**config.mk**
```make
export PLATFORM = ihp-sg13g2
export DESIGN_NAME = alu_div_seq
export DESIGN_NICKNAME = d
export VERILOG_FILES = /design/src/rtl/alu_div_seq.sv
export SDC_FILE = /design/constraint.sdc
export NUM_CORES = 1
export LEC_CHECK = 0
export BUFFER_PORTS_ARGS = -buffer_cell sg13g2_buf_2
export CAP_MARGIN = 20
export CELL_PAD_IN_SITES_DETAIL_PLACEMENT = 0
export CELL_PAD_IN_SITES_GLOBAL_PLACEMENT = 2
export CORE_MARGIN = 24
export CORE_UTILIZATION = 42
export DETAILED_ROUTE_END_ITERATION = 16
export PLACE_DENSITY = 0.91
export SYNTH_ARGS = -nofsm -noshare
export SYNTH_HDL_FRONTEND = slang
export SYNTH_SLANG_ARGS = --single-unit
```
**constraint.sdc**
```tcl
create_clock -name clk -period 4.3 [get_ports clk]
set_input_delay 0.215 -clock clk [delete_from_list [all_inputs] [get_ports clk]]
set_output_delay 0.215 -clock clk [all_outputs]
set_load 0.05 [all_outputs]
```
**src/rtl/alu_div_seq.sv**
```systemverilog
// alu_div_seq: multi-cycle RV32M DIV/DIVU/REM/REMU sequencer (restoring shift-subtract).
// Optional DIV_EARLY_OUT_EN skips iteration when |a| < |b|.
module alu_div_seq #(
    parameter int WIDTH = 32
) (
    input  logic             clk,
    input  logic             rst_n,
    input  logic             enable_i,
    input  logic [1:0]       div_op_i,
    input  logic [WIDTH-1:0] operand_a_i,
    input  logic [WIDTH-1:0] operand_b_i,
    input  logic             ex_ready_i,
    input  logic             kill_i,
    output logic [WIDTH-1:0] result_o,
    output logic             ready_o,
    output logic             busy_o
);
    localparam int CW = $clog2(WIDTH);

    typedef enum logic [1:0] {IDLE, ITER, FIXUP, DONE} state_t;

    state_t           state, state_next;
    logic [CW-1:0]    cnt;
    logic [WIDTH-1:0] rem_r, quo_r, mag_b_r;
    logic             is_rem_r, neg_q_r, neg_r_r;

    logic             a_neg, b_neg, b_zero, ovf, special, early, accept;
    logic [WIDTH-1:0] mag_a, mag_b, special_res, fix_res;
    logic [WIDTH:0]   shifted, trial;

    assign a_neg   = div_op_i[0] & operand_a_i[WIDTH-1];
    assign b_neg   = div_op_i[0] & operand_b_i[WIDTH-1];
    assign mag_a   = a_neg ? -operand_a_i : operand_a_i;
    assign mag_b   = b_neg ? -operand_b_i : operand_b_i;
    assign b_zero  = operand_b_i == '0;
    assign ovf     = div_op_i[0] && operand_a_i == {1'b1, {(WIDTH-1){1'b0}}} && &operand_b_i;
    assign special = b_zero || ovf;
    assign accept  = state == IDLE && enable_i && !kill_i;
`ifdef DIV_EARLY_OUT_EN
    assign early   = !b_zero && mag_a < mag_b;
`else
    assign early   = 1'b0;
`endif
    // Overflow quotient equals the dividend itself (2^(WIDTH-1)).
    assign special_res = b_zero ? (div_op_i[1] ? operand_a_i : '1)
                                : (div_op_i[1] ? '0 : operand_a_i);

    assign shifted = {rem_r, quo_r[WIDTH-1]};
    assign trial   = shifted - {1'b0, mag_b_r};
    assign fix_res = is_rem_r ? (neg_r_r ? -rem_r : rem_r)
                              : (neg_q_r ? -quo_r : quo_r);

    assign ready_o = state == DONE;
    assign busy_o  = state != IDLE;

    always_ff @(posedge clk or negedge rst_n) begin
        if (!rst_n) state <= IDLE;
        else        state <= state_next;
    end

    always_comb begin
        state_next = state;
        case (state)
            IDLE:    if (accept) state_next = special ? DONE : (early ? FIXUP : ITER);
            ITER:    if (cnt == '0) state_next = FIXUP;
            FIXUP:   state_next = DONE;
            DONE:    if (ex_ready_i) state_next = IDLE;
            default: state_next = IDLE;
        endcase
        if (kill_i) state_next = IDLE;
    end

    always_ff @(posedge clk or negedge rst_n) begin
        if (!rst_n) begin
            cnt      <= '0;
            rem_r    <= '0;
            quo_r    <= '0;
            mag_b_r  <= '0;
            is_rem_r <= 1'b0;
            neg_q_r  <= 1'b0;
            neg_r_r  <= 1'b0;
            result_o <= '0;
        end else if (accept) begin
            cnt      <= CW'(WIDTH-1);
            mag_b_r  <= mag_b;
            is_rem_r <= div_op_i[1];
            neg_q_r  <= a_neg ^ b_neg;
            neg_r_r  <= a_neg;
            rem_r    <= early ? mag_a : '0;
            quo_r    <= early ? '0 : mag_a;
            if (special) result_o <= special_res;
        end else if (state == ITER) begin
            cnt   <= cnt - 1'b1;
            rem_r <= trial[WIDTH] ? shifted[WIDTH-1:0] : trial[WIDTH-1:0];
            quo_r <= {quo_r[WIDTH-2:0], ~trial[WIDTH]};
        end else if (state == FIXUP && !kill_i) begin
            result_o <= fix_res;
        end
    end
endmodule

```
---- Yosys cells after proc, flatten, opt, wreduce, memory -nomap -nowiden ----
Cells that the tools add are included.
cells by class
  reduce and logical (&&, ||, !) cells .... 16
  bitwise logic cells ..................... 4
  eq/ne operators ......................... 9
  mux-type cells .......................... 25
  $add $sub $neg .......................... 6
operators with widths
  operator              number
  $mux 32               17
  $neg 32->32           4
  $sub 33x32->33        1
  $eq 32x32->1 const B  1
  $logic_not 32->1      1
  $reduce_and 32->1     1
  $mux 2                5
  $mux 5                2
  $ne 3x3->1 const B    3
  $pmux 2 s4            1
  $reduce_and 3->1      2
  $reduce_bool 2->1     3
  $logic_and 1x1->1     5
  $logic_not 5->1       1
  $sub 5x1->5 const B   1
  $eq 2x2->1 const B    2
  $ne 2x2->1 const B    2
  $and 1x1->1           2
  $eq 2x1->1 const B    1
  $logic_not 2->1       1
  $logic_not 1->1       1
  $logic_or 1x1->1      1
  $not 1->1             1
  $xor 1x1->1           1
word-level totals
  word-level logic and storage cells ...... 69
  input bits .............................. 71
  output and inout port bits .............. 34
  register bits after elaboration ......... 138

---- Longest topological paths before layout ----
Gate-level depths: netlist (run 1).
  depth in word-level cells ............... 8
  mapped depth ............................ 20
  depth with buffers taken out ............ 13

---- Worst setup path after synthesis (run 1) ----
No wires, ideal clock.
  kind .................................... register to register
  start point ............................. reg rem_r[1]
  end point ............................... reg rem_r[29]
  period minus slack after synthesis ...... 2.404 ns
  setup slack ............................. 1.896 ns
  stages on the path, launching flop included .. 21
  data arrival time ....................... 2.282 ns
  library setup time ...................... 0.122 ns
  path buffers ............................ 7
  data required time ...................... 4.178 ns
  path through ............................ dfrbpq_1 buf_8 nor2b_1 a221oi_1 a221oi_1 buf_4 a22oi_1 and3_2 o21ai_1 buf_4 a221oi_1 or4_1 buf_8 nor4_1 nor4_1 buf_4 nand3_1 buf_8 buf_16 or4_1 nand4_1
on the way
  word-level cells in the longest chain between the ends .. 4
ends and longest elaborated chain
  element                 line  text
  start, declared         24    logic [WIDTH-1:0] rem_r, quo_r, mag_b_r;
  start signal, assigned  89    rem_r <= early ? mag_a : '0;
  start signal, assigned  94    rem_r <= trial[WIDTH] ? shifted[WIDTH-1:0] : trial[WIDTH-1:0];
  $sub 33x32->33          49    assign trial = shifted - {1'b0, mag_b_r};
  $mux 32                 94
  $mux 32                 92    end else if (state == ITER) begin
  $mux 32                 83    end else if (accept) begin
No other way between the ends. The select of a mux whose other input is x is not followed.
A chain may end at the register's enable or synchronous reset.

---- Worst setup path in the final report (run 1) ----
  start point ............................. reg quo_r[31]
  end point ............................... reg rem_r[27]
on the way
  word-level cells in the longest chain between the ends .. 4
ends and longest elaborated chain
  element                 line  text
  start, declared         24
  start signal, assigned  90    quo_r <= early ? '0 : mag_a;
  start signal, assigned  95    quo_r <= {quo_r[WIDTH-2:0], ~trial[WIDTH]};
  $sub 33x32->33          49
  $mux 32                 94
  $mux 32                 92
  $mux 32                 83
No other way between the ends. The select of a mux whose other input is x is not followed.

==> results of run 1 <==
[power groups by stage]
| stage | combinational (uW) | clock (uW) | sequential (uW) |
|---|---|---|---|
| finish | 1790 | 1610 | 2300 |
| global route | 2000 | 1680 | 2330 |
| detailed placement | 1770 | 0 | 2310 |
| floorplan | 1610 | 0 | 2160 |
| global placement | 1750 | 0 | 2300 |
| CTS | 1790 | 1620 | 2300 |
[per-stage QoR]
step	power, uW	std cells	hold slack, ns
after floorplan	3770	1508	0.262
after global placement	4050	1610	0.279
after detailed placement	4080	1610	0.295
after CTS	5700	1670	0.0489
after global routing	6000	1670	0.0427
final	5690	1670	0.0769
[sequential cells by signal, summed over array words and instances, names as in the netlist]
name / count
rem_r: 32
result_o: 32
neg_r_r: 1
cnt: 5
is_rem_r: 1
state: 2
quo_r: 32
neg_q_r: 1
mag_b_r: 32
[routing by layer]
layer   GRT usage, %  vias to the layer above
Metal3          12.9                      219
Metal4         0.172                        2
Metal1             -                     5604
Metal5             0                        -
Metal2          21.0                     4848
[cell usage in the layout (no fill, tap or decap), types with 6 or more instances in the layout]
cell / n
nand2b_1: 25
nand3_1: 45
nor2b_1: 30
nand2_1: 151
inv_1: 57
a21oi_2: 10
nor4_2: 8
nor4_1: 14
buf_8: 33
xor2_1: 66
o21ai_1: 217
buf_16: 16
buf_2: 107
and2_1: 19
or2_1: 15
or3_1: 23
xnor2_1: 102
a21oi_1: 121
nor2_1: 130
nand2b_2: 6
a21o_1: 11
dfrbpq_1: 138
buf_1: 145
a221oi_1: 17
nand4_1: 36
nor3_1: 27
a22oi_1: 43
mux2_1: 10
or4_1: 25
[logic make-up after synthesis]
group / count (synthesis) / share of synthesized area [%]
AOI/OAI and AO/OA: 419 / 19.9
buffers and inverters: 198 / 8.42
muxes: 10 / 0.890
and+or+nand+nor: 575 / 25.7
DFF: 138 / 33.1
xor gates and xnor gates: 168 / 12.0
[path summary, 6_finish.rpt]
path,from,endpoint
setup / recovery,quo_r[31],rem_r[27]
hold / removal,operand_b_i[0],mag_b_r[0]
setup reg to reg,quo_r[31],rem_r[27]
hold reg to reg,mag_b_r[22],mag_b_r[22]
max in group asynchronous,rst_n,mag_b_r[2]
min in group asynchronous,rst_n,result_o[17]
[worst max-delay path: cells and delay by family (launching register included)]
family	cells	cell delay, ns
simple gates	8	1.31
compound gates	5	1.03
buf+inv	3	0.52
flops	1	0.28
[final cells by class]
cell class	instances	area [um^2]	area share [%]
multi-input cells	1172	11900	52.9
flip-flops and latches	138	6760	30.0
repair buffers	253	2040	9.05
clock buffers	49	1500	6.67
inverters	48	263	1.17
clock inverters	10	54.4	0.241
[repair_timing]
item,CTS,global route
hold buffers,1,0
setup buffers,0,0
setup endpoints to repair,0,0
hold endpoints to repair,1,0
==> results.yml, run 1 <==
cells_and_area:
  diodes: 0
  fillers: 2949
  area_delta_synth_final_pct: 10.5
  drive_gt1_share_pct: 11.2
  utilization_pct: 47.5
  nets: 1733
  design_area_mm2: 0.0225
power_and_ir_drop:
  p_switching_uw: 1780
  ir_worst_vdd_uv: 7930
  internal-power_uw: 3910
  swShare_pct: 31.2
  leakagePower_uw: 1.66
  seqPwrFrac_pct: 40.3
  clkPwrFrac_pct: 28.2
  pwr-share-comb_pct: 31.4
  power.density_mw_per_mm2: 252
drt:
  routed.top_layer: "Metal5"
  route.layer.metal2.wl_um: 24900
  finalWirelength_um: 46000
  dr.pass1.iters: 5
  drc: 0
  via_per_inst: 6.39
  wl_metal3_um: 19700
  drtIter0Drc: 401
  wl_per_cell_um: 27.5
  num_vias: 10673
  ant_nets: 0
  wl_metal4_um: 1430
logic_synthesis:
  yosysWarnings: 1
  synth_top_area_cell: "dfrbpq_1"
  synth_top_cells_by_area: "dfrbpq_1, o21ai_1, xnor2_1, a21oi_1, nand2_1"
  synth.ff_latch_count: 138
  syn_avg_cell_area_um2: 13.5
  netlist.area_leader.share_pct: 33.1
  synth_seq_area_share_pct: 33.1
  synth_ff_type: "dfrbpq_1"
  netlist_top_cells_count: "o21ai_1, nand2_1, dfrbpq_1"
  synth_nets: 1579
  synth_cell_type_count: 38
  yosysMostFrequentCell: "o21ai_1"
  synth_cells: 1508
  netlist_area_mm2: 0.0204
cts:
  cts.repair.resized: 0
  clockBufferDepth: 3
  cts_root_buf: "buf_8"
  clkTransAtPathRegs_ns: 0.03
  clk_latency_ns: 0.37
  htreeDepth: 5
  cts_tree: "done"
  cts_num_sinks: 138
  numCtsBuffers: 49
timing:
  tns_ns: 0
  rsz0062_at_grt: "no"
  fmax_ghz: 0.306
  drv_fanout: 1
  worst_pin_slew_ns: 0.505
  fin_skew_ns: 0.00729
  period_share_pct: 76.1
  period_needed_ns: 3.27
  final.setup.worst_slack_ns: 1.03
  maxSlewViolCount: 0
  final-setup-viol-count: 0
  final-hold-violation-count: 0
  slew_headroom_pct: 79.9
global_routing:
  grt_first_pass_wirelength_um: 71800
  antenna_found_initial: 0
  grt_pass1_vias: 10908
  grt_max_degree: 17
  grtUsageTotal_pct: 8.32
  overflow: 0
worst_setup_path:
  critPathKind: "register to register"
  slowest_stage: "a221oi_1"
  rrSetupSlack_ns: 1.03
  critPathCaptureType: "register"
  critical_path_required_ns: 4.55
  start_kind: "register"
  slowest_delay_ns: 0.32
  crit_top_cell: "buf_1"
  cp_max_fo: 8
  critPathArrivalTime_ns: 3.52
  r2r_cells: 16
  crit_chain: "nor2b_2 > nand2b_1 > a221oi_1 > a22oi_1 > and3_2 > o21ai_1 > buf_1 > a221oi_1 > nor4_2 > a22oi_1 > nor2_2 > nand3_1 > buf_1 > buf_1 > and3_1 > or4_1"
floorplan:
  core-area_mm2: 0.0475
  start_util_pct: 43.0
  io_pins: 105
  taps: 0
  fp.dieH_um: 268
  die_width_um: 268
  die_area_mm2: 0.0720
  rows: 57
placement:
  hpwl_um: 37100
  place_area_mm2: 0.0210
  routabilityCongestion: 0.494
  port_buffers: 104
  dp_slack_ns: 0.883
status:
  violations: "max-fanout violations"
  status: "finished with violations"
worst_hold_path:
  min_delay_path_depth: 2
  hp-class: "input pin to register"
run:
  maxCapViolations: 0
(Power assumes the default switching activity.)
==> run 2: changes to the inputs <==
--- a/config.mk
+++ b/config.mk
@@ -5,14 +5,15 @@
 export SDC_FILE = /design/constraint.sdc
 export NUM_CORES = 1
 export LEC_CHECK = 0
+export ABC_AREA = 1
 export BUFFER_PORTS_ARGS = -buffer_cell sg13g2_buf_2
 export CAP_MARGIN = 20
 export CELL_PAD_IN_SITES_DETAIL_PLACEMENT = 0
 export CELL_PAD_IN_SITES_GLOBAL_PLACEMENT = 2
 export CORE_MARGIN = 24
-export CORE_UTILIZATION = 42
+export CORE_UTILIZATION = 34
 export DETAILED_ROUTE_END_ITERATION = 16
-export PLACE_DENSITY = 0.91
+export PLACE_DENSITY = 0.81
 export SYNTH_ARGS = -nofsm -noshare
 export SYNTH_HDL_FRONTEND = slang
 export SYNTH_SLANG_ARGS = --single-unit
==> constraint.sdc (replaced) <==
create_clock -name clk -period 2.9 [get_ports clk]
set_input_delay 0.145 -clock clk [delete_from_list [all_inputs] [get_ports clk]]
set_output_delay 0.145 -clock clk [all_outputs]
set_load 0.05 [all_outputs]
==> run 2 against run 1 <==
Against the previous run:
- register-to-register slack worse by 1.4 ns
- non-clock buffer count is 439 higher
- wire length is 21% higher
- clock skew is 0.020 ns higher
- the run ends with max-fanout violations, negative setup slack unresolved
- via count is 24% higher
- largest power group is now combinational logic
- flip-flop and latch count stayed put
==> results.yml, run 2 <==
cts:
  clockBufferDepth: 3
  clk_latency_ns: 0.39
  numCtsBuffers: 49
  cts_num_sinks: 138
  cts_tree: "done"
  cts_root_buf: "buf_8"
  htreeDepth: 5
  clkTransAtPathRegs_ns: 0.03
floorplan:
  taps: 0
  die_area_mm2: 0.0842
  die_width_um: 290
  io_pins: 105
  fp.dieH_um: 290
  rows: 63
  start_util_pct: 34.6
  core-area_mm2: 0.0576
global_routing:
  antenna_found_initial: 0
  grt_first_pass_wirelength_um: 86100
  overflow: 0
  grtUsageTotal_pct: 8.61
  grt_pass1_vias: 13135
  grt_max_degree: 17
logic_synthesis:
  synth_ff_type: "dfrbpq_1"
  synth_top_cells_by_area: "dfrbpq_1, nand2_1, o21ai_1, a21oi_1, nand3_1"
  netlist_area_mm2: 0.0199
  synth_seq_area_share_pct: 33.9
  synth.ff_latch_count: 138
  syn_avg_cell_area_um2: 12.4
  yosysWarnings: 1
  synth_cells: 1611
  yosysMostFrequentCell: "nand2_1"
  synth_cell_type_count: 33
  synth_nets: 1682
  netlist.area_leader.share_pct: 33.9
  synth_top_area_cell: "dfrbpq_1"
  netlist_top_cells_count: "nand2_1, o21ai_1, a21oi_1"
status:
  status: "finished with violations"
  violations: "max-fanout violations, negative setup slack"
timing:
  holdWs_ns: 0.0199
  fmax_ghz: 0.302
  final-hold-violation-count: 0
  final-setup-viol-count: 59
  worst_pin_slew_ns: 0.622
  final.setup.worst_slack_ns: -0.414
  period_needed_ns: 3.31
  slew_headroom_pct: 75.2
  fin_skew_ns: 0.0274
  period_share_pct: 114
  rsz0062_at_grt: "yes"
  maxSlewViolCount: 0
  drv_fanout: 1
worst_setup_path:
  rrSetupSlack_ns: -0.41
  start_kind: "register"
  critical_path_required_ns: 3.17
  slowest_stage: "dfrbpq_1"
  crit_top_cell: "buf_1"
  r2r_cells: 40
  critPathKind: "register to register"
  critPathCaptureType: "register"
  timing.rr.end: "result_o[9]"
  cp_max_fo: 3
  critPathArrivalTime_ns: 3.58
  regToRegStartpoint: "rem_r[0]"
  slowest_delay_ns: 0.18
drt:
  drtIter0Drc: 709
  wl_metal4_um: 2070
  wl_per_cell_um: 24.7
  drc: 0
  num_vias: 13196
  finalWirelength_um: 55700
  wl_metal3_um: 22900
  dr.pass1.iters: 4
  via_per_inst: 5.84
  ant_nets: 0
  route.layer.metal2.wl_um: 30800
cells_and_area:
  drive_gt1_share_pct: 15.9
  regArea_mm2: 0.00677
  area_delta_synth_final_pct: 33.6
  design_area_mm2: 0.0266
  diodes: 0
  nets: 2322
  mostFrequentLayoutCells: "buf_1, nand2_1, o21ai_1"
  fin_cells: 2259
  multi_input_area_mm2: 0.0112
  fillers: 3673
  utilization_pct: 46.2
  layout_commonest_cell: "buf_1"
power_and_ir_drop:
  leakagePower_uw: 2.07
  ir_worst_vdd_uv: 24500
  power.density_mw_per_mm2: 511
  finalPower_uw: 13600
placement:
  place_area_mm2: 0.0224
  hpwl_um: 41700
  routabilityCongestion: 0.501
  port_buffers: 104
  placedCellCount: 1955
worst_hold_path:
  min_delay_path_depth: 3
  min_from: "operand_b_i[18]"
  hp-class: "input pin to register"
  whs_endpoint: "mag_b_r[18]"
run:
  maxCapViolations: 0
run 2: changes by cell type after synthesis, sizes merged, moves of 28 or more:
cell and delta:
xor2 -55, nor2b -28, a21oi +38, nand3b +38, xnor2 -55, nand2 +143, inv +130, buf -49
nand3 +119
run 2: where the power goes:
group	internal (uW)	switching, uW	total, uW
registers	3830	576	4410
logic	2910	3880	6790
clock network	1650	757	2410
total	8390	5210	13600
run 2: area by class of cell:
| cell class | instances | area share (%) |
|---|---|---|
| Inverter | 178 | 3.97 |
| Multi-Input combinational cell | 1192 | 42.1 |
| Sequential cell | 138 | 25.4 |
| Timing Repair Buffer | 692 | 22.6 |
| Clock inverter | 10 | 0.204 |
| Clock buffer | 49 | 5.65 |
run 2: layer usage:
layer | vias up | global-route usage (%) | share of wire [%]
Metal1 | 6782 | - | -
Metal2 | 6047 | 22.2 | 55
Metal3 | 367 | 12.9 | 41
Metal4 | 0 | 0.243 | 3.7
Metal5 | - | 0 | 0
run 2: cell families (layout without fill, tap and decap cells):
family	Yosys count	count (layout)	share of synthesized area [%]
compound gates	429	429	20.2
xor+xnor	58	58	4.22
buf+inv	281	929	11.0
flops	138	138	33.9
mux	4	4	0.364
simple gates	701	701	30.3
run 2: worst max-delay path by stage:
stage	startpoint	end	cells after the start
floorplan	operand_b_i[1]	result_o[11]	37
global placement	operand_a_i[0]	result_o[14]	35
detailed placement	operand_a_i[0]	result_o[16]	35
CTS	rem_r[0]	rem_r[29]	38
global route	rem_r[0]	rem_r[29]	36
finish	rem_r[0]	result_o[9]	40
run 2: critical path, delay by kind of cell (launching register included):
family / cells / cell delay (ns)
and+or+nand+nor: 8 / 0.79
AOI/OAI and AO/OA: 3 / 0.24
buffers and inverters: 29 / 1.97
DFF: 1 / 0.18
run 2: timing repair:
| item | in CTS | in global routing |
|---|---|---|
| setup endpoints to repair | 53 | 71 |
| resized for setup | 24 | 90 |
| pin swaps | 18 | 44 |
| setup buffers | 246 | 38 |
| endpoints found under the hold margin | 4 | 8 |
| hold buffers | 4 | 6 |
run 2: stage by stage:
step	setup WS [ns]	setup TNS, ns
final	-0.414	-12.41
after global routing	-0.694	-31.50
after CTS	-0.233	-7.91
after detailed placement	-0.434	-22.93
after global placement	-0.334	-18.93
after floorplan	0.0143	0
